The PDK used here is ASAP7 with modified .lib files: the timing, capacitance and power values were changed, while the .lef, .gds and wire RC files are unchanged. All results below are for the modified .lib, and differ from what the original PDK gives.

### src/rtl/mem_fill_pkg.sv
// Shared types for the SDPB fill/copy DMA: job modes, FSM states, limits.
// Latency: n/a (types only).
// Backpressure: n/a (types only).
package mem_fill_pkg;

  // Deepest source read latency the delay line is sized and tested for.
  localparam int RD_LAT_MAX = 4;

  typedef enum logic [1:0] {
    CONST = 2'd0,
    INCR  = 2'd1,
    COPY  = 2'd2,
    RSVD  = 2'd3
  } fill_mode_e;

  typedef enum logic [2:0] {
    ST_IDLE  = 3'd0,
    ST_FILL  = 3'd1,
    ST_COPY  = 3'd2,
    ST_DRAIN = 3'd3,
    ST_FIN   = 3'd4
  } fill_state_e;

endpackage

### src/rtl/mem_fill_dma_rdpipe.sv
// Delay line pairing each source read with its destination write address.
// Latency: RD_LAT cycles from in_vld/in_addr to out_vld/out_addr.
// Backpressure: none; shifts every cycle, flushed only by rst_n.
// Ports: in_vld/in_addr = read issued this cycle and its destination address;
//        out_vld/out_addr = write due this cycle; pend = entries still behind the head.
module mem_fill_rdpipe
  import mem_fill_pkg::*;
#(
  parameter int ADDR_W = 10,
  parameter int RD_LAT = 2   // 1..RD_LAT_MAX
) (
  input  logic              MEMORY_CLK,
  input  logic              rst_n,
  input  logic              in_vld,
  input  logic [ADDR_W-1:0] in_addr,
  output logic              out_vld,
  output logic [ADDR_W-1:0] out_addr,
  output logic              pend
);

  logic [RD_LAT-1:0] vld_q, vld_d;
  logic [ADDR_W-1:0] addr_q [RD_LAT];
  logic [ADDR_W-1:0] addr_d [RD_LAT];

  always_comb begin
    vld_d[0]  = in_vld;
    addr_d[0] = in_addr;
    for (int i = 1; i < RD_LAT; i++) begin
      vld_d[i]  = vld_q[i-1];
      addr_d[i] = addr_q[i-1];
    end
  end

  // Valid entries not yet at the head: once this is clear, the head entry
  // (if any) is the final write and the job can finish next cycle.
  always_comb begin
    pend = 1'b0;
    for (int i = 0; i < RD_LAT - 1; i++) begin
      pend = pend | vld_q[i];
    end
  end

  always_ff @(posedge MEMORY_CLK or negedge rst_n) begin
    if (!rst_n) begin
      vld_q <= '0;
      for (int i = 0; i < RD_LAT; i++) begin
        addr_q[i] <= '0;
      end
    end else begin
      vld_q  <= vld_d;
      addr_q <= addr_d;
    end
  end

  assign out_vld  = vld_q[RD_LAT-1];
  assign out_addr = addr_q[RD_LAT-1];

endmodule

### src/rtl/mem_fill_dma.sv
// Block-RAM initialiser/copier: CONST/INCR fill or COPY into one SDPB write port.
// Latency: fill write i on cycle 1+i after start; copy write k on cycle 1+k+RD_LAT.
// Backpressure: none; 1 word/clock, start ignored while busy, mode=3 rejected via err.
// Ports: start/mode/base_addr/src_addr/length/seed/mask = command (sampled in IDLE);
//        busy/done/err = status; dst_* = destination write port; src_* = source read port.
module mem_fill_dma
  import mem_fill_pkg::*;
#(
  parameter int              ADDR_W     = 10,
  parameter int              DATA_W     = 8,
  parameter int              RD_LAT     = 2,
  parameter int              AUTO_START = 1,
  parameter int              AUTO_LEN   = 1024,
  parameter logic [DATA_W-1:0] AUTO_MASK = 8'h7F
) (
  input  logic              MEMORY_CLK,
  input  logic              rst_n,
  input  logic              start,
  input  logic [1:0]        mode,
  input  logic [ADDR_W-1:0] base_addr,
  input  logic [ADDR_W-1:0] src_addr,
  input  logic [ADDR_W:0]   length,
  input  logic [DATA_W-1:0] seed,
  input  logic [DATA_W-1:0] mask,
  output logic              busy,
  output logic              done,
  output logic              err,
  output logic [ADDR_W-1:0] dst_ada,
  output logic [DATA_W-1:0] dst_din,
  output logic              dst_cea,
  output logic [ADDR_W-1:0] src_adb,
  output logic              src_ceb,
  output logic              src_oce,
  input  logic [DATA_W-1:0] src_dout
);

  localparam logic [ADDR_W-1:0] ADDR_ONE   = ADDR_W'(1);
  localparam logic [DATA_W-1:0] DATA_ONE   = DATA_W'(1);
  localparam logic [ADDR_W:0]   LEN_ONE    = (ADDR_W+1)'(1);
  localparam logic [ADDR_W:0]   AUTO_LEN_C = (ADDR_W+1)'(AUTO_LEN);

  fill_state_e       state_q, state_d;
  fill_mode_e        mode_q, mode_d;
  logic [ADDR_W:0]   cnt_q, cnt_d;          // words still to launch after the current one
  logic [DATA_W-1:0] val_q, val_d;          // unmasked data for the next fill write
  logic [DATA_W-1:0] mask_q, mask_d;
  logic [ADDR_W-1:0] wr_addr_q, wr_addr_d;  // next fill destination address
  logic [ADDR_W-1:0] rd_addr_q, rd_addr_d;  // source address being read this cycle
  logic [ADDR_W-1:0] rd_dst_q, rd_dst_d;    // destination paired with that read
  logic              rd_ceb_q, rd_ceb_d;
  logic              fill_cea_q, fill_cea_d;
  logic              err_q, err_d;
  logic              auto_q, auto_d;        // auto job still owed after reset
  logic [ADDR_W-1:0] ada_q, ada_d;          // last write address, held between writes
  logic [DATA_W-1:0] din_q, din_d;          // last write data, held between writes

  logic              pipe_vld;
  logic [ADDR_W-1:0] pipe_addr;
  logic              pipe_pend;

  // The pending auto job masquerades as a start strobe with fixed arguments.
  logic              cmd_go;
  fill_mode_e        cmd_mode;
  logic [ADDR_W-1:0] cmd_base;
  logic [ADDR_W:0]   cmd_len;
  logic [DATA_W-1:0] cmd_seed;
  logic [DATA_W-1:0] cmd_mask;

  assign cmd_go   = start | auto_q;
  assign cmd_mode = auto_q ? INCR : fill_mode_e'(mode);
  assign cmd_base = auto_q ? '0 : base_addr;
  assign cmd_len  = auto_q ? AUTO_LEN_C : length;
  assign cmd_seed = auto_q ? '0 : seed;
  assign cmd_mask = auto_q ? AUTO_MASK : mask;

  function automatic logic [DATA_W-1:0] fill_word(input fill_mode_e m,
                                                  input logic [DATA_W-1:0] v,
                                                  input logic [DATA_W-1:0] msk);
    return (m == INCR) ? (v & msk) : v;
  endfunction

  mem_fill_rdpipe #(
    .ADDR_W (ADDR_W),
    .RD_LAT (RD_LAT)
  ) u_rdpipe (
    .MEMORY_CLK (MEMORY_CLK),
    .rst_n      (rst_n),
    .in_vld     (rd_ceb_q),
    .in_addr    (rd_dst_q),
    .out_vld    (pipe_vld),
    .out_addr   (pipe_addr),
    .pend       (pipe_pend)
  );

  always_comb begin
    state_d    = state_q;
    mode_d     = mode_q;
    cnt_d      = cnt_q;
    val_d      = val_q;
    mask_d     = mask_q;
    wr_addr_d  = wr_addr_q;
    rd_addr_d  = rd_addr_q;
    rd_dst_d   = rd_dst_q;
    rd_ceb_d   = 1'b0;
    fill_cea_d = 1'b0;
    err_d      = 1'b0;
    auto_d     = auto_q;
    ada_d      = ada_q;
    din_d      = din_q;

    unique case (state_q)
      ST_IDLE: begin
        if (cmd_go) begin
          auto_d = 1'b0;
          if (cmd_mode == RSVD) begin
            err_d = 1'b1;
          end else if (cmd_len == '0) begin
            state_d = ST_FIN;
          end else begin
            // First word is launched right here so it lands on cycle 1.
            cnt_d  = cmd_len - LEN_ONE;
            mode_d = cmd_mode;
            mask_d = cmd_mask;
            if (cmd_mode == COPY) begin
              state_d   = ST_COPY;
              rd_ceb_d  = 1'b1;
              rd_addr_d = src_addr;
              rd_dst_d  = cmd_base;
            end else begin
              state_d    = ST_FILL;
              fill_cea_d = 1'b1;
              ada_d      = cmd_base;
              din_d      = fill_word(cmd_mode, cmd_seed, cmd_mask);
              wr_addr_d  = cmd_base + ADDR_ONE;
              val_d      = (cmd_mode == INCR) ? cmd_seed + DATA_ONE : cmd_seed;
            end
          end
        end
      end
      ST_FILL: begin
        if (cnt_q != '0) begin
          fill_cea_d = 1'b1;
          ada_d      = wr_addr_q;
          din_d      = fill_word(mode_q, val_q, mask_q);
          wr_addr_d  = wr_addr_q + ADDR_ONE;
          if (mode_q == INCR) val_d = val_q + DATA_ONE;
          cnt_d      = cnt_q - LEN_ONE;
        end else begin
          state_d = ST_FIN;
        end
      end
      ST_COPY: begin
        if (cnt_q != '0) begin
          rd_ceb_d  = 1'b1;
          rd_addr_d = rd_addr_q + ADDR_ONE;
          rd_dst_d  = rd_dst_q + ADDR_ONE;
          cnt_d     = cnt_q - LEN_ONE;
        end else begin
          state_d = ST_DRAIN;
        end
      end
      ST_DRAIN: begin
        // Nothing behind the head means this cycle carries the last write.
        if (!pipe_pend) state_d = ST_FIN;
      end
      ST_FIN: begin
        state_d = ST_IDLE;
      end
      default: begin
        state_d = ST_IDLE;
      end
    endcase

    // Copy writes go out combinationally with src_dout; latch them so the
    // port holds the last written address/data afterwards.
    if (pipe_vld) begin
      ada_d = pipe_addr;
      din_d = src_dout;
    end
  end

  always_ff @(posedge MEMORY_CLK or negedge rst_n) begin
    if (!rst_n) begin
      state_q    <= ST_IDLE;
      mode_q     <= CONST;
      cnt_q      <= '0;
      val_q      <= '0;
      mask_q     <= '0;
      wr_addr_q  <= '0;
      rd_addr_q  <= '0;
      rd_dst_q   <= '0;
      rd_ceb_q   <= 1'b0;
      fill_cea_q <= 1'b0;
      err_q      <= 1'b0;
      auto_q     <= (AUTO_START != 0);
      ada_q      <= '0;
      din_q      <= '0;
    end else begin
      state_q    <= state_d;
      mode_q     <= mode_d;
      cnt_q      <= cnt_d;
      val_q      <= val_d;
      mask_q     <= mask_d;
      wr_addr_q  <= wr_addr_d;
      rd_addr_q  <= rd_addr_d;
      rd_dst_q   <= rd_dst_d;
      rd_ceb_q   <= rd_ceb_d;
      fill_cea_q <= fill_cea_d;
      err_q      <= err_d;
      auto_q     <= auto_d;
      ada_q      <= ada_d;
      din_q      <= din_d;
    end
  end

  assign busy    = state_q inside {ST_FILL, ST_COPY, ST_DRAIN};
  assign done    = (state_q == ST_FIN);
  assign err     = err_q;
  assign dst_cea = fill_cea_q | pipe_vld;
  assign dst_ada = pipe_vld ? pipe_addr : ada_q;
  assign dst_din = pipe_vld ? src_dout : din_q;
  assign src_ceb = rd_ceb_q;
  assign src_adb = rd_addr_q;
  // Source output register is always enabled; RD_LAT already counts it.
  assign src_oce = 1'b1;

endmodule

### config.mk
export PLATFORM = asap7
export DESIGN_NAME = mem_fill_dma
export DESIGN_NICKNAME = d
export VERILOG_FILES = /design/src/rtl/mem_fill_pkg.sv /design/src/rtl/mem_fill_dma_rdpipe.sv /design/src/rtl/mem_fill_dma.sv
export SDC_FILE = /design/constraint.sdc
export NUM_CORES = 1
export LEC_CHECK = 0
export ABC_AREA = 1
export ABC_CLOCK_PERIOD_IN_PS = 370
export BC_NLDM_LIB_FILES = /design/modified/asap7sc7p5t_AO_RVT_FF_nldm_211120.lib /design/modified/asap7sc7p5t_INVBUF_RVT_FF_nldm_220122.lib /design/modified/asap7sc7p5t_OA_RVT_FF_nldm_211120.lib /design/modified/asap7sc7p5t_SIMPLE_RVT_FF_nldm_211120.lib /design/modified/asap7sc7p5t_SEQ_RVT_FF_nldm_220123.lib
export BUFFER_PORTS_ARGS = -buffer_cell BUFx3_ASAP7_75t_R
export CORE_AREA = 0.5 0.5 14.6 14.8
export CORNER = BC
export DETAILED_ROUTE_END_ITERATION = 8
export DIE_AREA = 0 0 15.1 15.3
export MAX_ROUTING_LAYER = M5
export PLACE_DENSITY = 0.76
export SYNTH_ARGS = -nofsm -noshare
export SYNTH_HDL_FRONTEND = slang
export SYNTH_SLANG_ARGS = --single-unit
### constraint.sdc
# times in ps, capacitances in fF
create_clock -name MEMORY_CLK -period 370 [get_ports MEMORY_CLK]
set_input_delay 18.5 -clock MEMORY_CLK [delete_from_list [all_inputs] [get_ports MEMORY_CLK]]
set_output_delay 18.5 -clock MEMORY_CLK [all_outputs]
set_load 10 [all_outputs]
### asap7_excerpts/config.mk
# From asap7/config.mk (excerpt)
# A value set with ?= is a default, which the design's own settings replace.
export DONT_USE_CELLS          = *x1p*_ASAP7* *xp*_ASAP7*
export DONT_USE_CELLS          += SDF* ICG*
export PLACE_DENSITY ?= 0.60
export MIN_ROUTING_LAYER       ?= M2
export MIN_CLK_ROUTING_LAYER   ?= M4
export MAX_ROUTING_LAYER       ?= M7
### asap7_excerpts/tech.lef
# From asap7/lef/asap7_tech_1x_201209.lef (excerpt)
LAYER M1
  TYPE ROUTING ;
  DIRECTION VERTICAL ;
  PITCH 0.036 ;
  WIDTH 0.018 ;
END M1
LAYER M2
  TYPE ROUTING ;
  DIRECTION HORIZONTAL ;
  WIDTH 0.018 ;
  PITCH 0.045 0.036 ;
END M2
LAYER M3
  TYPE ROUTING ;
  DIRECTION VERTICAL ;
  PITCH 0.036 ;
  WIDTH 0.018 ;
END M3
LAYER M4
  TYPE ROUTING ;
  DIRECTION HORIZONTAL ;
  PITCH 0.048 ;
  WIDTH 0.024 ;
END M4
LAYER M5
  TYPE ROUTING ;
  DIRECTION VERTICAL ;
  PITCH 0.048 ;
  WIDTH 0.024 ;
END M5
LAYER M6
  TYPE ROUTING ;
  DIRECTION HORIZONTAL ;
  PITCH 0.064 ;
  WIDTH 0.032 ;
END M6
LAYER M7
  TYPE ROUTING ;
  DIRECTION VERTICAL ;
  PITCH 0.064 ;
  WIDTH 0.032 ;
  TYPE ROUTING ;
  DIRECTION VERTICAL ;
END M7
# From asap7/lef/asap7sc7p5t_28_R_1x_220121a.lef (excerpt)
SITE asap7sc7p5t
  CLASS CORE ;
  SIZE 0.054 BY 0.270 ;
END asap7sc7p5t
### asap7_excerpts/setRC.tcl
# From asap7/setRC.tcl (excerpt)
# Resistance in kohm and capacitance in fF, per um of wire. Final timing uses extracted values instead.
set_layer_rc -layer M2 -resistance 4.62311E-02 -capacitance 1.84542E-01
set_layer_rc -layer M3 -resistance 3.63251E-02 -capacitance 1.53955E-01
set_layer_rc -layer M4 -resistance 2.03083E-02 -capacitance 1.89434E-01
set_layer_rc -layer M5 -resistance 1.93005E-02 -capacitance 1.71593E-01
set_layer_rc -layer M6 -resistance 1.18619E-02 -capacitance 1.76146E-01
set_layer_rc -layer M7 -resistance 1.25311E-02 -capacitance 1.47030E-01
set_wire_rc -signal -resistance 3.23151E-02 -capacitance 1.73323E-01
set_wire_rc -clock -resistance 5.13971E-02 -capacitance 1.44549E-01
### asap7_excerpts/modified/cells.lib
/* modified .lib (not the original values) */
/* Excerpt of the modified library that the flow read. It holds, for a selection of cell families,
   the type with the most instances after synthesis (run 1). Some cells of the worst setup path
   after synthesis (run 1) are included. Some of that path's arcs have their delay table, with only
   the index points near the path's slews and loads. Where several tables fit an arc's edges, the
   slowest sets its delay; tables that set no delay on this path are left out. The other tables are
   samples, cut to their first index points. All files have the units and conditions of the first.
   Other cells, attributes and tables are omitted. */
/* /design/modified/asap7sc7p5t_AO_RVT_FF_nldm_211120.lib (modified) */
library (asap7sc7p5t_AO_RVT_FF_nldm_211120) {
  delay_model : table_lookup;
  capacitive_load_unit (1,ff);
  leakage_power_unit : "1pW";
  time_unit : "1ps";
  voltage_unit : "1V";
  nom_voltage : 0.77;
  lu_table_template (delay_template_7x7_x1) {
    variable_1 : input_net_transition;
    variable_2 : total_output_net_capacitance;
  }
  power_lut_template (power_template_7x7_x1) {
    variable_1 : input_transition_time;
    variable_2 : total_output_net_capacitance;
  }
  cell (AO21x1_ASAP7_75t_R) {
    area : 0.08748;
    leakage_power () {
      value : 53.3098;
    }
    pin (Y) {
      direction : output;
      function : "(A1 * A2) + (B)";
      max_capacitance : 46.08;
      internal_power () {
        related_pin : "B";
        when : "(!A1 * !A2)";
        rise_power (power_template_7x7_x1) {
          index_1 ("5, 10, 20");
          index_2 ("0.72, 1.44");
          values ( \
            "0.22795, 0.238674", \
            "0.217005, 0.225829", \
            "0.210596, 0.218595" \
          );
        }
      }
    }
    pin (A1) {
      direction : input;
      capacitance : 0.694409;
      rise_capacitance : 0.694409;
      fall_capacitance : 0.684989;
    }
    pin (A2) {
      direction : input;
      capacitance : 0.710274;
      rise_capacitance : 0.710274;
      fall_capacitance : 0.710081;
    }
    pin (B) {
      direction : input;
      capacitance : 0.710599;
      rise_capacitance : 0.702036;
      fall_capacitance : 0.710599;
    }
  }
  cell (AOI21x1_ASAP7_75t_R) {
    area : 0.11664;
    pin (Y) {
      direction : output;
      function : "(!A1 * !B) + (!A2 * !B)";
      max_capacitance : 23.04;
      timing () {
        related_pin : "A2";
        timing_sense : negative_unate;
        timing_type : combinational;
        cell_rise (delay_template_7x7_x1) {
          index_1 ("5, 10, 20, 40");
          index_2 ("0.36, 0.72");
          values ( \
            "8.53856, 9.77298", \
            "10.0176, 11.3203", \
            "12.1195, 13.654", \
            "15.1619, 17.0111" \
          );
        }
      }
    }
    pin (A1) {
      direction : input;
      capacitance : 1.38856;
      rise_capacitance : 1.37007;
      fall_capacitance : 1.38856;
    }
    pin (A2) {
      direction : input;
      capacitance : 1.22054;
      rise_capacitance : 1.2195;
      fall_capacitance : 1.22054;
    }
    pin (B) {
      direction : input;
      capacitance : 1.39061;
      rise_capacitance : 1.39061;
      fall_capacitance : 1.38783;
    }
  }
}
/* /design/modified/asap7sc7p5t_INVBUF_RVT_FF_nldm_220122.lib (modified) */
library (asap7sc7p5t_INVBUF_RVT_FF_nldm_211120) {
  lu_table_template (delay_template_7x7_x1) {
    variable_1 : input_net_transition;
    variable_2 : total_output_net_capacitance;
  }
  cell (BUFx2_ASAP7_75t_R) {
    area : 0.0729;
    leakage_power () {
      value : 102.635;
    }
    pin (Y) {
      direction : output;
      function : "A";
      max_capacitance : 92.16;
    }
    pin (A) {
      direction : input;
      capacitance : 0.715532;
      rise_capacitance : 0.715532;
      fall_capacitance : 0.715115;
    }
  }
  cell (BUFx6f_ASAP7_75t_R) {
    area : 0.1458;
    pin (Y) {
      direction : output;
      function : "A";
      max_capacitance : 184.32;
      timing () {
        related_pin : "A";
        timing_sense : positive_unate;
        timing_type : combinational;
        cell_rise (delay_template_7x7_x1) {
          index_1 ("20, 40, 80");
          index_2 ("11.52, 23.04, 46.08");
          values ( \
            "25.1051, 31.9415, 45.104", \
            "29.6341, 36.4681, 49.6936", \
            "35.567, 42.4117, 55.4778" \
          );
        }
      }
    }
    pin (A) {
      direction : input;
      capacitance : 1.65312;
      rise_capacitance : 1.65312;
      fall_capacitance : 1.64873;
    }
  }
  cell (INVx1_ASAP7_75t_R) {
    area : 0.04374;
    leakage_power () {
      value : 29.6807;
    }
    pin (Y) {
      direction : output;
      function : "!A";
      max_capacitance : 46.08;
    }
    pin (A) {
      direction : input;
      capacitance : 0.629019;
      rise_capacitance : 0.628984;
      fall_capacitance : 0.629019;
    }
  }
  cell (INVx5_ASAP7_75t_R) {
    area : 0.10206;
    pin (Y) {
      direction : output;
      function : "!A";
      max_capacitance : 184.32;
      timing () {
        related_pin : "A";
        timing_sense : negative_unate;
        timing_type : combinational;
        cell_rise (delay_template_7x7_x1) {
          index_1 ("20, 40");
          index_2 ("2.88, 5.76, 11.52");
          values ( \
            "13.0426, 17.4308, 24.1398", \
            "17.2622, 23.0469, 32.1431" \
          );
        }
      }
    }
    pin (A) {
      direction : input;
      capacitance : 2.97015;
      rise_capacitance : 2.97015;
      fall_capacitance : 2.96436;
    }
  }
}
/* /design/modified/asap7sc7p5t_OA_RVT_FF_nldm_211120.lib (modified) */
library (asap7sc7p5t_OA_RVT_FF_nldm_211120) {
  lu_table_template (delay_template_7x7_x1) {
    variable_1 : input_net_transition;
    variable_2 : total_output_net_capacitance;
  }
  cell (OAI21x1_ASAP7_75t_R) {
    area : 0.11664;
    leakage_power () {
      value : 61.355;
    }
    pin (Y) {
      direction : output;
      function : "(!A1 * !A2) + (!B)";
      max_capacitance : 46.08;
      timing () {
        related_pin : "B";
        timing_sense : negative_unate;
        timing_type : combinational;
        when : "(!A1 * A2)";
        cell_fall (delay_template_7x7_x1) {
          index_1 ("10, 20, 40, 80");
          index_2 ("1.44, 2.88, 5.76");
          values ( \
            "13.8635, 18.2006, 26.8826", \
            "17.3736, 22.5454, 31.3571", \
            "21.9133, 28.6485, 39.6924", \
            "27.484, 36.4232, 50.694" \
          );
        }
      }
    }
    pin (A1) {
      direction : input;
      capacitance : 1.16486;
      rise_capacitance : 1.16486;
      fall_capacitance : 1.15142;
    }
    pin (A2) {
      direction : input;
      capacitance : 1.01418;
      rise_capacitance : 1.01295;
      fall_capacitance : 1.01418;
    }
    pin (B) {
      direction : input;
      capacitance : 1.29616;
      rise_capacitance : 1.29557;
      fall_capacitance : 1.29616;
    }
  }
}
/* /design/modified/asap7sc7p5t_SIMPLE_RVT_FF_nldm_211120.lib (modified) */
library (asap7sc7p5t_SIMPLE_RVT_FF_nldm_250407) {
  lu_table_template (delay_template_7x7) {
    variable_1 : input_net_transition;
    variable_2 : total_output_net_capacitance;
  }
  power_lut_template (power_template_7x7) {
    variable_1 : input_transition_time;
    variable_2 : total_output_net_capacitance;
  }
  cell (AND3x1_ASAP7_75t_R) {
    area : 0.08748;
    cell_leakage_power : 50.941;
    leakage_power () {
      value : 50.941;
    }
    pin (Y) {
      direction : output;
      function : "(A * B * C)";
      max_capacitance : 46.08;
      timing () {
        related_pin : "A";
        timing_sense : positive_unate;
        timing_type : combinational;
        cell_rise (delay_template_7x7) {
          index_1 ("5, 10");
          index_2 ("0.72, 1.44, 2.88");
          values ( \
            "18.2792, 21.2501, 26.3229", \
            "19.7365, 22.6908, 27.7558" \
          );
        }
      }
    }
    pin (A) {
      direction : input;
      capacitance : 0.679455;
      rise_capacitance : 0.678519;
      fall_capacitance : 0.679455;
    }
    pin (B) {
      direction : input;
      capacitance : 0.636945;
      rise_capacitance : 0.636945;
      fall_capacitance : 0.625327;
    }
    pin (C) {
      direction : input;
      capacitance : 0.671234;
      rise_capacitance : 0.671234;
      fall_capacitance : 0.658817;
    }
  }
  cell (NAND2x1_ASAP7_75t_R) {
    area : 0.08748;
    cell_leakage_power : 90.5483;
    leakage_power () {
      value : 90.5483;
    }
    pin (Y) {
      direction : output;
      function : "(!A) + (!B)";
      max_capacitance : 46.08;
    }
    pin (A) {
      direction : input;
      capacitance : 1.12214;
      rise_capacitance : 1.12214;
      fall_capacitance : 1.08712;
    }
    pin (B) {
      direction : input;
      capacitance : 1.12377;
      rise_capacitance : 1.1221;
      fall_capacitance : 1.12377;
    }
  }
  cell (NAND2x2_ASAP7_75t_R) {
    area : 0.1458;
    pin (Y) {
      direction : output;
      function : "(!A) + (!B)";
      max_capacitance : 92.16;
      timing () {
        related_pin : "B";
        timing_sense : negative_unate;
        timing_type : combinational;
        cell_rise (delay_template_7x7) {
          index_1 ("40, 80, 160");
          index_2 ("1.44, 2.88, 5.76, 11.52");
          values ( \
            "19.8019, 25.1414, 33.734, 47.1936", \
            "27.0576, 34.1015, 45.3836, 63.0712", \
            "38.2764, 47.375, 62.3458, 85.7452" \
          );
        }
      }
    }
    pin (A) {
      direction : input;
      capacitance : 2.18305;
      rise_capacitance : 2.18305;
      fall_capacitance : 2.11764;
    }
    pin (B) {
      direction : input;
      capacitance : 2.31063;
      rise_capacitance : 2.30667;
      fall_capacitance : 2.31063;
    }
  }
  cell (NOR2x1_ASAP7_75t_R) {
    area : 0.08748;
    cell_leakage_power : 48.1665;
    leakage_power () {
      value : 48.1665;
    }
    pin (Y) {
      direction : output;
      function : "(!A * !B)";
      max_capacitance : 46.08;
      internal_power () {
        related_pin : "B";
        rise_power (power_template_7x7) {
          index_1 ("5, 10");
          index_2 ("0.72, 1.44");
          values ( \
            "0.885821, 0.906292", \
            "0.863061, 0.880037" \
          );
        }
      }
    }
    pin (A) {
      direction : input;
      capacitance : 1.18749;
      rise_capacitance : 1.1475;
      fall_capacitance : 1.18749;
    }
    pin (B) {
      direction : input;
      capacitance : 1.20357;
      rise_capacitance : 1.20357;
      fall_capacitance : 1.20143;
    }
  }
  cell (NOR2x2_ASAP7_75t_R) {
    area : 0.1458;
    pin (Y) {
      direction : output;
      function : "(!A * !B)";
      max_capacitance : 92.16;
      timing () {
        related_pin : "A";
        timing_sense : negative_unate;
        timing_type : combinational;
        cell_fall (delay_template_7x7) {
          index_1 ("40, 80");
          index_2 ("2.88, 5.76, 11.52");
          values ( \
            "19.6659, 25.5378, 35.089", \
            "25.5665, 33.2932, 45.8185" \
          );
        }
      }
    }
    pin (A) {
      direction : input;
      capacitance : 2.29806;
      rise_capacitance : 2.22227;
      fall_capacitance : 2.29806;
    }
    pin (B) {
      direction : input;
      capacitance : 2.42697;
      rise_capacitance : 2.42697;
      fall_capacitance : 2.42237;
    }
  }
  cell (OR3x1_ASAP7_75t_R) {
    area : 0.08748;
    cell_leakage_power : 56.7892;
    leakage_power () {
      value : 56.7892;
    }
    pin (Y) {
      direction : output;
      function : "(A) + (B) + (C)";
      max_capacitance : 46.08;
      timing () {
        related_pin : "A";
        timing_sense : positive_unate;
        timing_type : combinational;
        cell_rise (delay_template_7x7) {
          index_1 ("5, 10, 20");
          index_2 ("0.72, 1.44, 2.88");
          values ( \
            "15.2779, 18.4611, 24.4277", \
            "17.4301, 20.6174, 26.5954", \
            "20.3698, 23.603, 29.6629" \
          );
        }
      }
    }
    pin (A) {
      direction : input;
      capacitance : 0.895562;
      rise_capacitance : 0.895562;
      fall_capacitance : 0.89388;
    }
    pin (B) {
      direction : input;
      capacitance : 0.840066;
      rise_capacitance : 0.824;
      fall_capacitance : 0.840066;
    }
    pin (C) {
      direction : input;
      capacitance : 0.885387;
      rise_capacitance : 0.867433;
      fall_capacitance : 0.885387;
    }
  }
  cell (TIEHIx1_ASAP7_75t_R) {
    area : 0.04374;
    cell_leakage_power : 0.778361;
    leakage_power () {
      value : 0.778361;
    }
    pin (H) {
      direction : output;
      function : "1";
    }
  }
  cell (XOR2x2_ASAP7_75t_R) {
    area : 0.16038;
    cell_leakage_power : 175.069;
    leakage_power () {
      value : 175.069;
    }
    pin (Y) {
      direction : output;
      function : "(A * !B) + (!A * B)";
      max_capacitance : 92.16;
      timing () {
        related_pin : "A";
        timing_sense : non_unate;
        timing_type : combinational;
        cell_rise (delay_template_7x7) {
          index_1 ("5, 10");
          index_2 ("1.44, 2.88, 5.76");
          values ( \
            "26.0527, 28.9684, 33.9319", \
            "27.7076, 30.628, 35.5905" \
          );
        }
      }
    }
    pin (A) {
      direction : input;
      capacitance : 0.965951;
      rise_capacitance : 0.891157;
      fall_capacitance : 0.965951;
    }
    pin (B) {
      direction : input;
      capacitance : 1.04929;
      rise_capacitance : 1.04929;
      fall_capacitance : 1.04294;
    }
  }
}
/* /design/modified/asap7sc7p5t_SEQ_RVT_FF_nldm_220123.lib (modified) */
library (asap7sc7p5t_SEQ_RVT_FF_nldm_220123) {
  lu_table_template (delay_template_7x7) {
    variable_1 : input_net_transition;
    variable_2 : total_output_net_capacitance;
  }
  power_lut_template (passive_power_template_7x1) {
    variable_1 : input_transition_time;
  }
  cell (DFFASRHQNx1_ASAP7_75t_R) {
    area : 0.37908;
    leakage_power () {
      value : 133.47;
    }
    pin (QN) {
      direction : output;
      function : "IQN";
      max_capacitance : 46.08;
      timing () {
        related_pin : "CLK";
        timing_sense : non_unate;
        timing_type : rising_edge;
        cell_fall (delay_template_7x7) {
          index_1 ("5, 10, 20");
          index_2 ("5.76, 11.52");
          values ( \
            "80.6376, 102.854", \
            "82.8326, 105.048", \
            "86.8439, 109.055" \
          );
        }
      }
    }
    pin (CLK) {
      direction : input;
      capacitance : 0.493089;
      rise_capacitance : 0.493089;
      fall_capacitance : 0.492899;
      internal_power () {
        when : "(!D * !RESETN * !SETN * !QN)";
        rise_power (passive_power_template_7x1) {
          index_1 ("5, 10, 20");
          values ( \
            "0.371295, 0.365923, 0.360719" \
          );
        }
      }
    }
    pin (D) {
      direction : input;
      capacitance : 0.61096;
      rise_capacitance : 0.61096;
      fall_capacitance : 0.608101;
    }
    pin (RESETN) {
      direction : input;
      capacitance : 0.786851;
      rise_capacitance : 0.786851;
      fall_capacitance : 0.784297;
    }
    pin (SETN) {
      direction : input;
      capacitance : 1.14117;
      rise_capacitance : 1.13887;
      fall_capacitance : 1.14117;
    }
    ff (IQN,IQNN) {
      clear : "!SETN";
      clocked_on : "CLK";
      next_state : "!D";
      preset : "!RESETN";
    }
  }
}
(results with the modified .lib)
# Word-level counts from Yosys, hierarchy flattened
# Index checks and enable logic that the tools add are counted.
[op_classes]
eq_ne = 25
n_mux = 76
bitwise = 6
n_reduce_logical = 17
add_sub_neg = 8
[op_table]
columns = ["operator", "count"]
rows = [
  ["2-to-1 mux 10 bit", 23],
  ["2-to-1 mux 8 bit", 18],
  ["case mux 10 bit (2 select lines)", 4],
  ["2-to-1 mux 11 bit", 5],
  ["adder 10 x 1 -> 10 bit (second input constant)", 4],
  ["case mux 8 bit (2 select lines)", 2],
  ["!= test 2 bit (second input constant)", 11],
  ["case mux 11 bit (2 select lines)", 1],
  ["subtractor 11 x 1 -> 11 bit (second input constant)", 2],
  ["2-to-1 mux 3 bit", 6],
  ["AND reduction 6 bit", 3],
  ["adder 8 x 1 -> 8 bit (second input constant)", 2],
  ["AND 8 bit", 2],
  ["!= test 3 x 2 -> 1 bit (second input constant)", 5],
  ["2-to-1 mux 1 bit", 12],
  ["case mux 3 bit (4 select lines)", 1],
  ["zero test 11 bit", 1],
  ["nonzero test 11 bit", 1],
  ["AND reduction 5 bit", 2],
  ["AND reduction 7 bit", 1],
  ["equality test 3 x 2 -> 1 bit (second input constant)", 2],
  ["nonzero test 2 bit", 3],
  ["nonzero test 3 bit", 2],
  ["equality test 2 x 1 -> 1 bit (second input constant)", 2],
  ["12 further kinds", 17],
]
[word_totals]
reg_bits = 106

# Longest topological paths before layout
# Gate-level depths: netlist (run 1).
[logic_depth]
word_depth = 9
mapped_depth = 11
ltp_nobuf = 11

# Hierarchy
# Synthesis (run 1) repeated with hierarchy kept, for this count alone.
[hier_totals]
cells_unflattened = 845
hier_area_um2 = 108.096
[modules_own_cells]
columns = ["mod", "cells_per_inst", "area_per_inst_um2", "seq_area_each_um2", "instances"]
rows = [
  ["mem_fill_dma", 800, 98.109, 31.843, 1],
  ["mem_fill_rdpipe", 45, 9.987, 8.340, 1],
]

# Worst setup path after synthesis (run 1)
# No wires, ideal clock.
[synth_path]
path_kind = "flip-flop to flip-flop"
start = "register state_q[2]"
end = "register cnt_q[7]"
period_less_slack_ps = 362.2
setup_ps = 22.3
stages_incl_launch_ff = 11
arrival_time_ps = 339.9
setup_slack_ps = 7.8
cell_sequence = "DFFASRHQNx1 -> INVx4 -> NOR2x2 -> NAND2x2 -> NOR2x2 -> INVx5 -> OAI21x1 -> NAND2x2 -> BUFx6f -> NOR2x2 -> AOI21x1"
[synth_via]
elab_chain_cells = 4
elab_cells_between_ends = 11
[synth_lines]
columns = ["element", "line_no", "text"]
rows = [
  ["start: declaration", "mem_fill_dma.sv:42", "fill_state_e state_q, state_d;"],
  ["start signal: assignment", "mem_fill_dma.sv:199", "state_q <= state_d;"],
  ["equality test 3 x 1 -> 1 bit / equality test 3 x 2 -> 1 bit (equally long branches)", "mem_fill_dma.sv:111", "unique case (state_q)"],
  ["OR reduction 2 bit (no source line)", "n/a", ""],
  ["!= test 2 x 1 -> 1 bit (no source line) / nonzero test 2 bit (equally long branches)", "n/a", ""],
  ["AND reduction 5 bit (no source line)", "n/a", ""],
  ["end signal: assignment", "mem_fill_dma.sv:201", "cnt_q <= cnt_d;"],
  ["end: declaration", "mem_fill_dma.sv:44", "logic [ADDR_W:0] cnt_q, cnt_d;"],
]
# Several ways; a longest one is shown, not always the timed one.
# A chain may end at the register's enable or synchronous reset.

# Worst setup path in the final report (run 1)
[layout_path]
start = "register auto_q"
end = "register val_q[6]"
[layout_via]
elab_chain_cells = 8
elab_cells_between_ends = 20
[layout_lines]
columns = ["element", "line_no", "text"]
rows = [
  ["start: declaration", "mem_fill_dma.sv:53", "logic auto_q, auto_d;"],
  ["start signal: assignment", "mem_fill_dma.sv:195", "auto_q <= (AUTO_START != 0);"],
  ["start signal: assignment", "mem_fill_dma.sv:210", "auto_q <= auto_d;"],
  ["2-to-1 mux 8 bit / 2-to-1 mux 2 bit (equally long branches)", "mem_fill_dma.sv:73, mem_fill_dma.sv:70", ""],
  ["adder 8 x 1 -> 8 bit / equality test 2 x 1 -> 1 bit (equally long branches)", "mem_fill_dma.sv:135", "val_d = (cmd_mode == INCR) ? cmd_seed + DATA_ONE : cmd_seed;"],
  ["2-to-1 mux 8 bit", "mem_fill_dma.sv:135", ""],
  ["2-to-1 mux 8 bit", "mem_fill_dma.sv:124", "if (cmd_mode == COPY) begin"],
  ["2-to-1 mux 8 bit", "mem_fill_dma.sv:117", "end else if (cmd_len == '0) begin"],
  ["2-to-1 mux 8 bit", "mem_fill_dma.sv:115", "if (cmd_mode == RSVD) begin"],
  ["2-to-1 mux 8 bit", "mem_fill_dma.sv:113", "if (cmd_go) begin"],
  ["case mux 8 bit (2 select lines)", "mem_fill_dma.sv:111", ""],
  ["end signal: assignment", "mem_fill_dma.sv:202", "val_q <= val_d;"],
  ["end: declaration", "mem_fill_dma.sv:45", "logic [DATA_W-1:0] val_q, val_d;"],
]
# Several ways; a longest one is shown, not always the timed one. The select of a mux whose other input is x is not followed.

# The excerpt's cells in the synthesized netlist (run 1)
[synth_cells_by_type]
columns = ["lib_cell", "count", "area_um2"]
rows = [
  ["NOR2x1", 133, 11.635],
  ["DFFASRHQNx1", 106, 40.182],
  ["INVx1", 102, 4.461],
  ["AO21x1", 100, 8.748],
  ["AND3x1", 59, 5.161],
  ["NAND2x1", 57, 4.986],
  ["AOI21x1", 45, 5.249],
  ["OAI21x1", 41, 4.782],
  ["XOR2x2", 28, 4.491],
  ["BUFx2", 21, 1.531],
  ["NOR2x2", 9, 1.312],
  ["NAND2x2", 8, 1.166],
  ["BUFx6f", 3, 0.437],
  ["INVx5", 1, 0.102],
  ["OR3x1", 1, 0.087],
  ["TIEHIx1", 1, 0.044],
  ["types not in the excerpt (18)", 102, 10.337],
  ["all cells", 817, 104.714],
]

# Cell delays on the worst setup path before layout (run 1)
# No wires, ideal clock.
[synth_path_start]
path_kind = "flip-flop to flip-flop"
launch_clock_arrival_ps = 0.0
[synth_arcs]
columns = ["lib_cell", "pins", "edges", "input_transition_ps", "load_cap_fF", "arc_delay_ps"]
rows = [
  ["DFFASRHQNx1", "CLK to QN", "rise to fall", 0.0, 8.80, 90.2],
  ["INVx4", "A to Y", "fall to rise", 77.7, 3.11, 25.3],
  ["NOR2x2", "B to Y", "rise to fall", 31.6, 10.11, 28.4],
  ["NAND2x2", "B to Y", "fall to rise", 51.2, 8.96, 45.1],
  ["NOR2x2", "A to Y", "rise to fall", 56.4, 5.26, 27.6],
  ["INVx5", "A to Y", "fall to rise", 32.2, 6.45, 21.8],
  ["OAI21x1", "B to Y", "rise to fall", 26.5, 3.86, 27.8],
  ["NAND2x2", "B to Y", "fall to rise", 40.7, 2.28, 23.1],
  ["BUFx6f", "A to Y", "rise to rise", 26.1, 14.34, 28.2],
  ["NOR2x2", "B to Y", "rise to fall", 22.9, 1.22, 10.4],
  ["AOI21x1", "A2 to Y", "fall to rise", 15.5, 0.61, 12.2],
]
[synth_path_end]
arrival_time_ps = 339.9
t_required_ps = 347.7
setup_slack_ps = 7.8

(results with the modified .lib)
==> results.md, run 1 <==
* DP HPWL at 1.53 mm
* Via/cell ratio at 6.42
* CP dominant cell by count: NOR2x1
* Most numerous cell in the Yosys netlist: NOR2x1
* Cells after Synth at 817
* Tot GR Track Use at 0.146
* Slowest Stage Delay on Critical Path at 75 ps
* Crit Reg-Reg Endpoint: val_q[6]$_DFFE_PN0P_
* Delay-heaviest family, CP: simple AND/OR/NAND/NOR gates
* Sequential area share after synthesis at 0.384
* CP max-delay cell: DFFASRHQNx1
* Port buffer count at just over 90
* Tot Pwr at 3.89 mW
* Cell area after synthesis at 105 um2
* Pwr/cell area at 30,500 nW/um2
* Final-stage net count at 1,152
* TNS Setup at 0 ps
* Synthesized area per cell at 0.128 um2
* CTS root buf: BUFx4
* Final setup fails at 0
* Hold Crit Depth at 5
* Post-route ant nets at 0
* Starting Density at 0.531
* Grt ovf at 0
* Synth area leaders: DFFASRHQNx1 (38%), NOR2x1 (11%), AO21x1 (8.4%)
* Worst Tran Pin Value at 147 ps
* Largest net degree at the start of global routing at 64
* Setup crit end kind: register
* Detailed-route DRC error count at 0
* Clk_skew at 5.78 ps
* Final setup margin at ~13 ps
* Reg2reg path depth at 11
* Total clock buffers created by CTS at 9
* Post-synthesis cell type count at 34
* Share of synthesized flip-flops with an asynchronous set or reset at 1.00
* Htree depth at 3
* Yosys top cell by area: DFFASRHQNx1
* Final Hold Viols at 0
* Clock transition at path regs at between 20 and 30 ps
* Die Area at 231 um2
* Hold_sp: src_dout[5]
* Data required, critical path at 417 ps
* CTS tree: built
* Crit path cell chain: BUFx6f, INVx2, OA21x2, NAND2x1, NOR2x1, NOR2x1, NOR2x2, BUFx4f, NOR2x2, NOR2x1, AOI21x1
* TritonCTS Sinks at 106
* Fin crit share at 0.966
* Global-route wire length before repair at 3.34 mm
* Deepest clock path buffer count at 2
* RePlAce Congestion at 0.573
* R2r startpoint: auto_q$_DFFE_PN1P_
* Ys flop type: DFFASRHQNx1
* Post-DR wirelength/cell at 1.72 um
* Pleak at 61.3 nW
* Row count at 52
* Crit path time final at 357 ps
* CP arrival at 405 ps
* Worst Path Max Fanout at 19
* Syn. warnings at 1
* Yosys top cell area share at 0.384
* R2R setup slack at 13 ps
* IR drop worst, VDD at 7.37 mV
* Worst slack, placed at 9.53 ps
* Synth top cells by count: NOR2x1 (133), DFFASRHQNx1 (106), INVx1 (102)
* Max Freq at 2800 MHz
* Die H at 15.3 um
* HP Class: in -> reg
* Hold Path End: din_q[5]$_DFFE_PN0P_
* Fraction of layout instances using a drive strength above 1 at 0.301
* Worst-Skew Late Latency at 68 ps
* Pins over their slew limit at 0
* Status: finished clean
* M2 WL at 802 um
* Drt pass-1 iters at 3
* CP Class: reg -> reg
* Drt total wl at slightly above 2 mm
* M3 wire length at 1.04 mm
* Buf/Inv on CP at 3
* Die Wd at 15.1 um
* M4 wire length at 165 um
* Via count at between 7,000 and 8,000
* Flops & latches, synth at 106
* Layout area overhead at 21.7%
* CP startpoint kind: register
* Max_cap viols at 0
* Vias in the first global route at 7,087
* Initial DRC count at ~130
* Core area at 197 um2
* ANT cells at 0
* Boundary pin count at 94
* Slew margin rel. at 0.540
==> cell usage in the layout, fill, tap and decap left out, types with 41 or more instances in the layout <==
master	netlist	routed
NOR2x1	133	132
BUFx3	7	118
TIEHIx1	1	107
DFFASRHQNx1	106	106
AO21x1	100	100
INVx1	102	99
BUFx2	21	67
AND3x1	59	58
NAND2x1	57	56
AOI21x1	45	45
OAI21x1	41	41
AND2x2	41	41
==> area by class of cell <==
cell class | count | area [um2]
Tie cell | 107 | 4.68
Timing Repair Buffer | 191 | 16.1
Sequential cell | 106 | 40.2
Multi-Input combinational cell | 566 | 56.8
Inverter | 111 | 5.16
Clock buffer | 9 | 0.919
Clock inverter | 7 | 0.656
Fill cell | 1112 | 69.7
Tap cell | 104 | 3.03
==> what timing repair did <==
item,4_1_cts,5_1_grt
hold buffers,65,3
endpoints found under the setup margin,0,43
endpoints found under the hold margin,99,3
setup buffers,0,6
==> how the worst max path moves through the flow <==
stage	cells past startpoint	slack [ps]	start	endpoint
5_1_grt	11	-0.4	auto_q$_DFFE_PN1P_	val_q[6]$_DFFE_PN0P_
2_1_floorplan	10	8	state_q[2]$_DFFE_PN0P_	cnt_q[7]$_DFFE_PN0P_
3_5_place_dp	11	10	state_q[2]$_DFFE_PN0P_	val_q[1]$_DFFE_PN0P_
3_3_place_gp	11	14	state_q[2]$_DFFE_PN0P_	val_q[1]$_DFFE_PN0P_
6_report	11	13	auto_q$_DFFE_PN1P_	val_q[6]$_DFFE_PN0P_
4_1_cts	10	3	auto_q$_DFFE_PN1P_	mask_q[2]$_DFFE_PN0P_
==> tightest hold or removal path: stages <==
cell    delay, ps
BUFx2          13
BUFx3          15
AO21x1         22
NOR2x1         11
NOR2x1         10
==> where the power goes <==
part | internal (mW) | leakage, nW | switching [mW]
clock network | 0.116 | 1.27 | 0.158
logic | 1.38 | 51.6 | 1.31
registers | 0.794 | 8.50 | 0.137
==> kinds of logic after synthesis <==
family	share of synthesized area
buf+inv	0.0764
xor+xnor	0.0459
other cells	0.000418
flops	0.384
compound gates	0.206
simple gates	0.288
==> layer usage <==
metal / share of wire / global-route usage / vias up
M7: 0 / - / -
M6: 0 / - / 0
M5: 0.024 / 0.0277 / 0
M4: 0.080 / 0.0192 / 63
M3: 0.51 / 0.232 / 381
M2: 0.39 / 0.268 / 4201
M1: - / - / 3062
==> through the flow <==
stage	hold WS (ps)	util	cells	area, um2
5_1_grt	0.556	0.647	1201	127
3_5_place_dp	43.5	0.608	1110	120
2_1_floorplan	-18.4	-	923	109
6_report	1.94	0.647	1201	127
4_1_cts	0.0153	0.641	1191	126
3_3_place_gp	43.2	0.608	1110	120
==> state kept, by name, summed over array words and instances (netlist names), 2 cells and up <==
signal	cells
mask_q	8
u_rdpipe.vld_q	2
ada_q	10
state_q	3
u_rdpipe.addr_d	10
din_q	8
src_adb	10
val_q	8
mode_q	2
rd_dst_q	10
wr_addr_q	10
cnt_q	11
u_rdpipe.out_addr	10
Note: power is estimated with default switching activity, not from simulation.
==> inputs of run 2 (changes only) <==
--- a/config.mk
+++ b/config.mk
@@ -9,12 +9,13 @@
 export ABC_CLOCK_PERIOD_IN_PS = 370
 export BC_NLDM_LIB_FILES = /design/modified/asap7sc7p5t_AO_RVT_FF_nldm_211120.lib /design/modified/asap7sc7p5t_INVBUF_RVT_FF_nldm_220122.lib /design/modified/asap7sc7p5t_OA_RVT_FF_nldm_211120.lib /design/modified/asap7sc7p5t_SIMPLE_RVT_FF_nldm_211120.lib /design/modified/asap7sc7p5t_SEQ_RVT_FF_nldm_220123.lib
 export BUFFER_PORTS_ARGS = -buffer_cell BUFx3_ASAP7_75t_R
-export CORE_AREA = 0.5 0.5 14.6 14.8
+export CORE_AREA = 1 1 14.9 15.1
 export CORNER = BC
+export CTS_BUF_LIST = BUFx4_ASAP7_75t_R BUFx8_ASAP7_75t_R
 export DETAILED_ROUTE_END_ITERATION = 8
-export DIE_AREA = 0 0 15.1 15.3
+export DIE_AREA = 0 0 15.9 16.1
 export MAX_ROUTING_LAYER = M5
-export PLACE_DENSITY = 0.76
+export PLACE_DENSITY = 0.9
 export SYNTH_ARGS = -nofsm -noshare
 export SYNTH_HDL_FRONTEND = slang
 export SYNTH_SLANG_ARGS = --single-unit
(results with the modified .lib)
==> run 2 against run 1 <==
Clock power decreased by 3%. Worst setup slack worse by 12 ps. Final cell count down 0.25%. Clock skew is 0.11 ps lower. Largest cell class unchanged. Highest routed layer unchanged.
==> results.md, run 2 (synthesized netlist as in run 1, its figures left out) <==
* Pwr/cell area at between 30,000 and 40,000 nW/um2
* DR top layer: M5
* Deepest clock path buffer count at 2
* Final setup fails at 0
* Die Area at 256 um2
* Htree depth at 3
* Pins over their slew limit at 0
* Unrepaired setup endpoints after global routing: true
* Most common cell after layout, fill and taps aside: NOR2x1
* Global-route wire length before repair at 3.42 mm
* Worst-Skew Late Latency at between 60 and 70 ps
* Most frequent cells in the layout: NOR2x1 (133), BUFx3 (124), TIEHIx1 (107)
* Via/cell ratio at 6.53
* Fraction of layout instances using a drive strength above 1 at 0.297
* CP arrival at 417 ps
* Worst Path Max Fanout at 21
* Post-DR wirelength/cell at around 1.8 um
* Grt ovf at 0
* Crit path time final at 369 ps
* Clk_skew at ~5.7 ps
* M4 wire length at 223 um
* ANT cells at 0
* Max_cap viols at 0
* HP Class: in -> reg
* CTS root buf: BUFx4
* CP startpoint kind: register
* Sw Pwr at 1.59 mW
* Final Hold Viols at 0
* Vias in the first global route at about 7,400
* Slew margin rel. at 0.405
* RePlAce Congestion at 0.601
* Final core utilization at 0.669
* Largest net degree at the start of global routing at 63
* IR drop worst, VDD at 7.62 mV
* Core area at 190 um2
* FILL cells at 968
* Clk pwr share at 0.068
* Max FFs per register at 11
* DP HPWL at 1.59 mm
* Fin crit share at 0.999
* Status: finished clean
* Pleak at 62.0 nW
* CP Class: reg -> reg
* TNS Setup at 0 ps
* Detailed-route DRC error count at 0
* Starting Density at 0.550
* Initial DRC count at 161
* Total clock buffers created by CTS at 9
* Via count at 7,827
* Row count at between 50 and 60
* M2 WL at 746 um
* Tot GR Track Use at 0.133
* Drt pass-1 iters at 4
* M3 wire length at around 1.1 mm
* Setup crit end kind: register
* Die H at 16.1 um
* Final-stage net count at 1,151
* Layout area overhead at 21.7%
* Tot Pwr at 3.92 mW
* Port buffer count at ~90
* Worst Tran Pin Value at 190 ps
* TritonCTS Sinks at 106
* Internal at between 2 and 2.5 mW
* Post-route ant nets at 0
* Max Freq at 2710 MHz
* Combinational power share at 0.696
* Boundary pin count at 94
* Clock transition at path regs at 30 ps
* Most flop-heavy register: cnt_q
* Sw frac at 0.406
* CTS tree: built
* Die Wd at 15.9 um
* Sequential Power Share at 0.236
* Data required, critical path at 418 ps
* Drt total wl at 2.10 mm
## run 2: layout make-up
type,instances,area (um2),area share
multi-input cells,565,56.7,0.445
repair buffers,191,16.3,0.128
clock inverters,6,0.408,0.00320
tie cells,107,4.68,0.0367
inverters,111,5.09,0.0399
well taps,102,2.97,0.0233
clock buffers,10,1.09,0.00858
flip-flops and latches,106,40.2,0.315
## run 2: worst paths after layout
check | from | to | slack, ps | cells past startpoint
hold reg to reg | u_rdpipe.addr_d[3]$_DFF_PN0_ | u_rdpipe.out_addr[3]$_DFF_PN0_ | 44 | 1
max in group asynchronous | rst_n | auto_q$_DFFE_PN1P_ | 260 | 5
hold / removal | seed[6] | val_q[6]$_DFFE_PN0P_ | 2 | 5
setup reg to reg | auto_q$_DFFE_PN1P_ | ada_q[9]$_DFFE_PN0P_ | 0.5 | 11
min in group asynchronous | rst_n | err$_DFF_PN0_ | 7 | 5
setup / recovery | auto_q$_DFFE_PN1P_ | ada_q[9]$_DFFE_PN0P_ | 0.5 | 11
## run 2: critical path, cell delays in order (launching register included)
cell and delay [ps]:
DFFASRHQNx1 75, BUFx10 38, NAND2x2 28, AND2x2 22
NAND3x1 16, NOR2x1 19, NOR2x1 18, NOR2x2 22
NAND2x2 31, BUFx6f 36, BUFx3 21, OAI21x1 12
## run 2: layer usage
| metal | vias to the layer above | global-route usage |
|---|---|---|
| M5 | 0 | 0.0234 |
| M3 | 461 | 0.211 |
| M7 | - | - |
| M6 | 0 | - |
| M1 | 3059 | - |
| M2 | 4243 | 0.237 |
| M4 | 64 | 0.0254 |
## run 2: power groups by stage
| stage | registers (mW) | logic [mW] | clock network (mW) |
|---|---|---|---|
| 2_1_floorplan | 0.933 | 2.27 | 0 |
| 3_3_place_gp | 0.946 | 2.56 | 0 |
| 3_5_place_dp | 0.950 | 2.59 | 0 |
| 4_1_cts | 0.929 | 2.63 | 0.266 |
| 5_1_grt | 0.938 | 2.82 | 0.277 |
| 6_report | 0.927 | 2.73 | 0.265 |
## run 2: per-stage QoR
stage,std cells,area (um2),hold WS (ps),setup WS [ps]
CTS,1183,126,0.189,0.475
floorplan,923,109,-18.4,7.84
detailed placement,1107,120,33.4,3.35
finish,1198,127,1.58,0.525
global placement,1107,120,34.4,9.34
global route,1198,127,0.419,-9.05
## run 2: timing repair
item,4_1_cts,5_1_grt
setup buffers,1,14
gates resized for setup,0,5
setup endpoints to repair,1,29
pin swaps,0,4
hold buffers,59,1
hold endpoints to repair,79,1
gates cloned,0,0
==> inputs of run 3 (changes only) <==
--- a/config.mk
+++ b/config.mk
@@ -16,6 +16,7 @@
 export DIE_AREA = 0 0 15.9 16.1
 export MAX_ROUTING_LAYER = M5
 export PLACE_DENSITY = 0.9
+export RECOVER_POWER = 50
 export SYNTH_ARGS = -nofsm -noshare
 export SYNTH_HDL_FRONTEND = slang
 export SYNTH_SLANG_ARGS = --single-unit
(results with the modified .lib)
==> run 3 against run 2 <==
The flow now finishes with violations (negative setup slack). Wire length increased by 0.19%. Critical path depth unchanged. Maximum frequency decreased by 0.19%. Critical endpoint unchanged.
==> results.md, run 3 (synthesized netlist as in run 1, its figures left out) <==
* Boundary pin count at 94
* Via count at around 7,800
* Core area at 190 um2
* Drt pass-1 iters at 4
* Fraction of layout instances using a drive strength above 1 at 0.297
* Pwr/cell area at 30,800 nW/um2
* Fin crit share at 1.00
* Detailed-route DRC error count at 0
* Die Wd at 15.9 um
* FILL cells at 971
* Die H at 16.1 um
* Crit path time final at roughly 370 ps
* Total clock buffers created by CTS at 9
* Clock transition at path regs at around 30 ps
* Pleak at 61.9 nW
* Worst slack, placed at 3.35 ps
* Max_cap viols at 0
* Global-route wire length before repair at 3.42 mm
* Grt ovf at 0
* Worst Path Max Fanout at 21
* DP HPWL at roughly 1.6 mm
* Most common cell after layout, fill and taps aside: NOR2x1
* Deepest clock path buffer count at 2
* Most frequent cells in the layout: NOR2x1 (133), BUFx3 (123), TIEHIx1 (107)
* Post-DR wirelength/cell at 1.76 um
* IR drop worst, VDD at around 7.6 mV
* Status: finished, violations left
* Post-route ant nets at 0
* Starting Density at 0.550
* Htree depth at 3
* TritonCTS Sinks at 106
* Storage element area at 40.2 um2
* Largest net degree at the start of global routing at 63
* CTS tree: built
* ANT cells at 0
* Max Freq at about 2700 MHz
* Max FFs per register at 11
* Setup crit end kind: register
* Slew margin rel. at 0.214
* Final Hold Viols at 0
* Final-stage net count at between 1,000 and 1,500
* Hold_ws at 1.44 ps
* Initial DRC count at 171
* Via/cell ratio at 6.54
* Worst-Skew Late Latency at roughly 68 ps
* Final setup margin at -0.185 ps
* Drt total wl at 2.11 mm
* CTS root buf: BUFx4
* Layout area overhead at 21.6%
* Die Area at 256 um2
* Clk_skew at around 6.4 ps
* Pins over their slew limit at 0
* Unrepaired setup endpoints after global routing: true
* RePlAce Congestion at roughly 0.60
* Vias in the first global route at 7,380
* Worst Tran Pin Value at 251 ps
* Failing checks: negative setup slack
* Port buffer count at just over 90
* Row count at 51
* Most flop-heavy register: cnt_q
* Multi-input logic area at 56.7 um2
* CP Class: reg -> reg
* Final setup fails at 1
* CP startpoint kind: register
* CP arrival at 418 ps
* HP Class: in -> reg
* Data required, critical path at ~420 ps
* Tot GR Track Use at 0.133
-- run 3: cell count changes in the layout (fill, tap and decap cells not counted) --
| cell | change |
|---|---|
| BUFx3 | -1 |
| BUFx2 | +2 |
| BUFx6f | -1 |
-- run 3: critical path, stage by stage (launching register included) --
cell	delay [ps]
DFFASRHQNx1	75
BUFx10	38
NAND2x2	29
AND2x2	22
NAND3x1	16
NOR2x1	19
NOR2x1	18
NOR2x2	22
NAND2x2	31
BUFx6f	36
BUFx3	21
OAI21x1	12
-- run 3: final timing paths --
path                                               from                             end  slack [ps]  depth (start not counted)
setup reg to reg                     auto_q$_DFFE_PN1P_            ada_q[9]$_DFFE_PN0P_        -0.2                         11
hold / removal                                  seed[5]            val_q[5]$_DFFE_PN0P_           1                          5
setup / recovery                     auto_q$_DFFE_PN1P_            ada_q[9]$_DFFE_PN0P_        -0.2                         11
hold reg to reg            u_rdpipe.addr_d[3]$_DFF_PN0_  u_rdpipe.out_addr[3]$_DFF_PN0_          44                          1
max in group asynchronous                         rst_n            ada_q[4]$_DFFE_PN0P_         259                          5
min in group asynchronous                         rst_n            cnt_q[9]$_DFFE_PN0P_          28                          5
-- run 3: routing by layer --
metal	vias up	part of all wire	GRT usage	wire length (um)
M1	3059	-	-	-
M6	0	0	-	0
M3	460	0.51	0.211	1080
M5	0	0.028	0.0234	58
M7	-	0	-	0
M4	67	0.10	0.0254	217
M2	4254	0.36	0.237	749
-- run 3: repair_timing --
| action | CTS | global route |
|---|---|---|
| endpoints found under the hold margin | 79 | 1 |
| setup buffers | 1 | 14 |
| gates resized for setup | 0 | 5 |
| hold buffers | 59 | 1 |
| pin swaps | 0 | 4 |
| endpoints found under the setup margin | 1 | 29 |
| gates cloned | 0 | 0 |
-- run 3: where the power goes --
group / internal, mW / switching (mW) / total [mW]
combinational: 1.41 / 1.32 / 2.73
clock: 0.120 / 0.144 / 0.264
sequential: 0.795 / 0.133 / 0.928
total: 2.33 / 1.59 / 3.92
-- run 3: stage by stage --
step	TNS (ps)	instances	power [mW]	cell area, um2	utilization
floorplan	0	923	3.20	109	-
global placement	0	1107	3.51	120	0.629
detailed placement	0	1107	3.54	120	0.629
CTS	0	1183	3.82	126	0.660
global route	-10.2	1198	4.03	127	0.669
finish	-0.185	1198	3.92	127	0.669
-- run 3: cell type report --
class,instances,area share
tie cells,107,0.0368
flip-flops and latches,106,0.316
clock inverters,6,0.00321
multi-input cells,565,0.445
repair buffers,191,0.127
inverters,111,0.0400
well taps,102,0.0234
clock buffers,10,0.00859
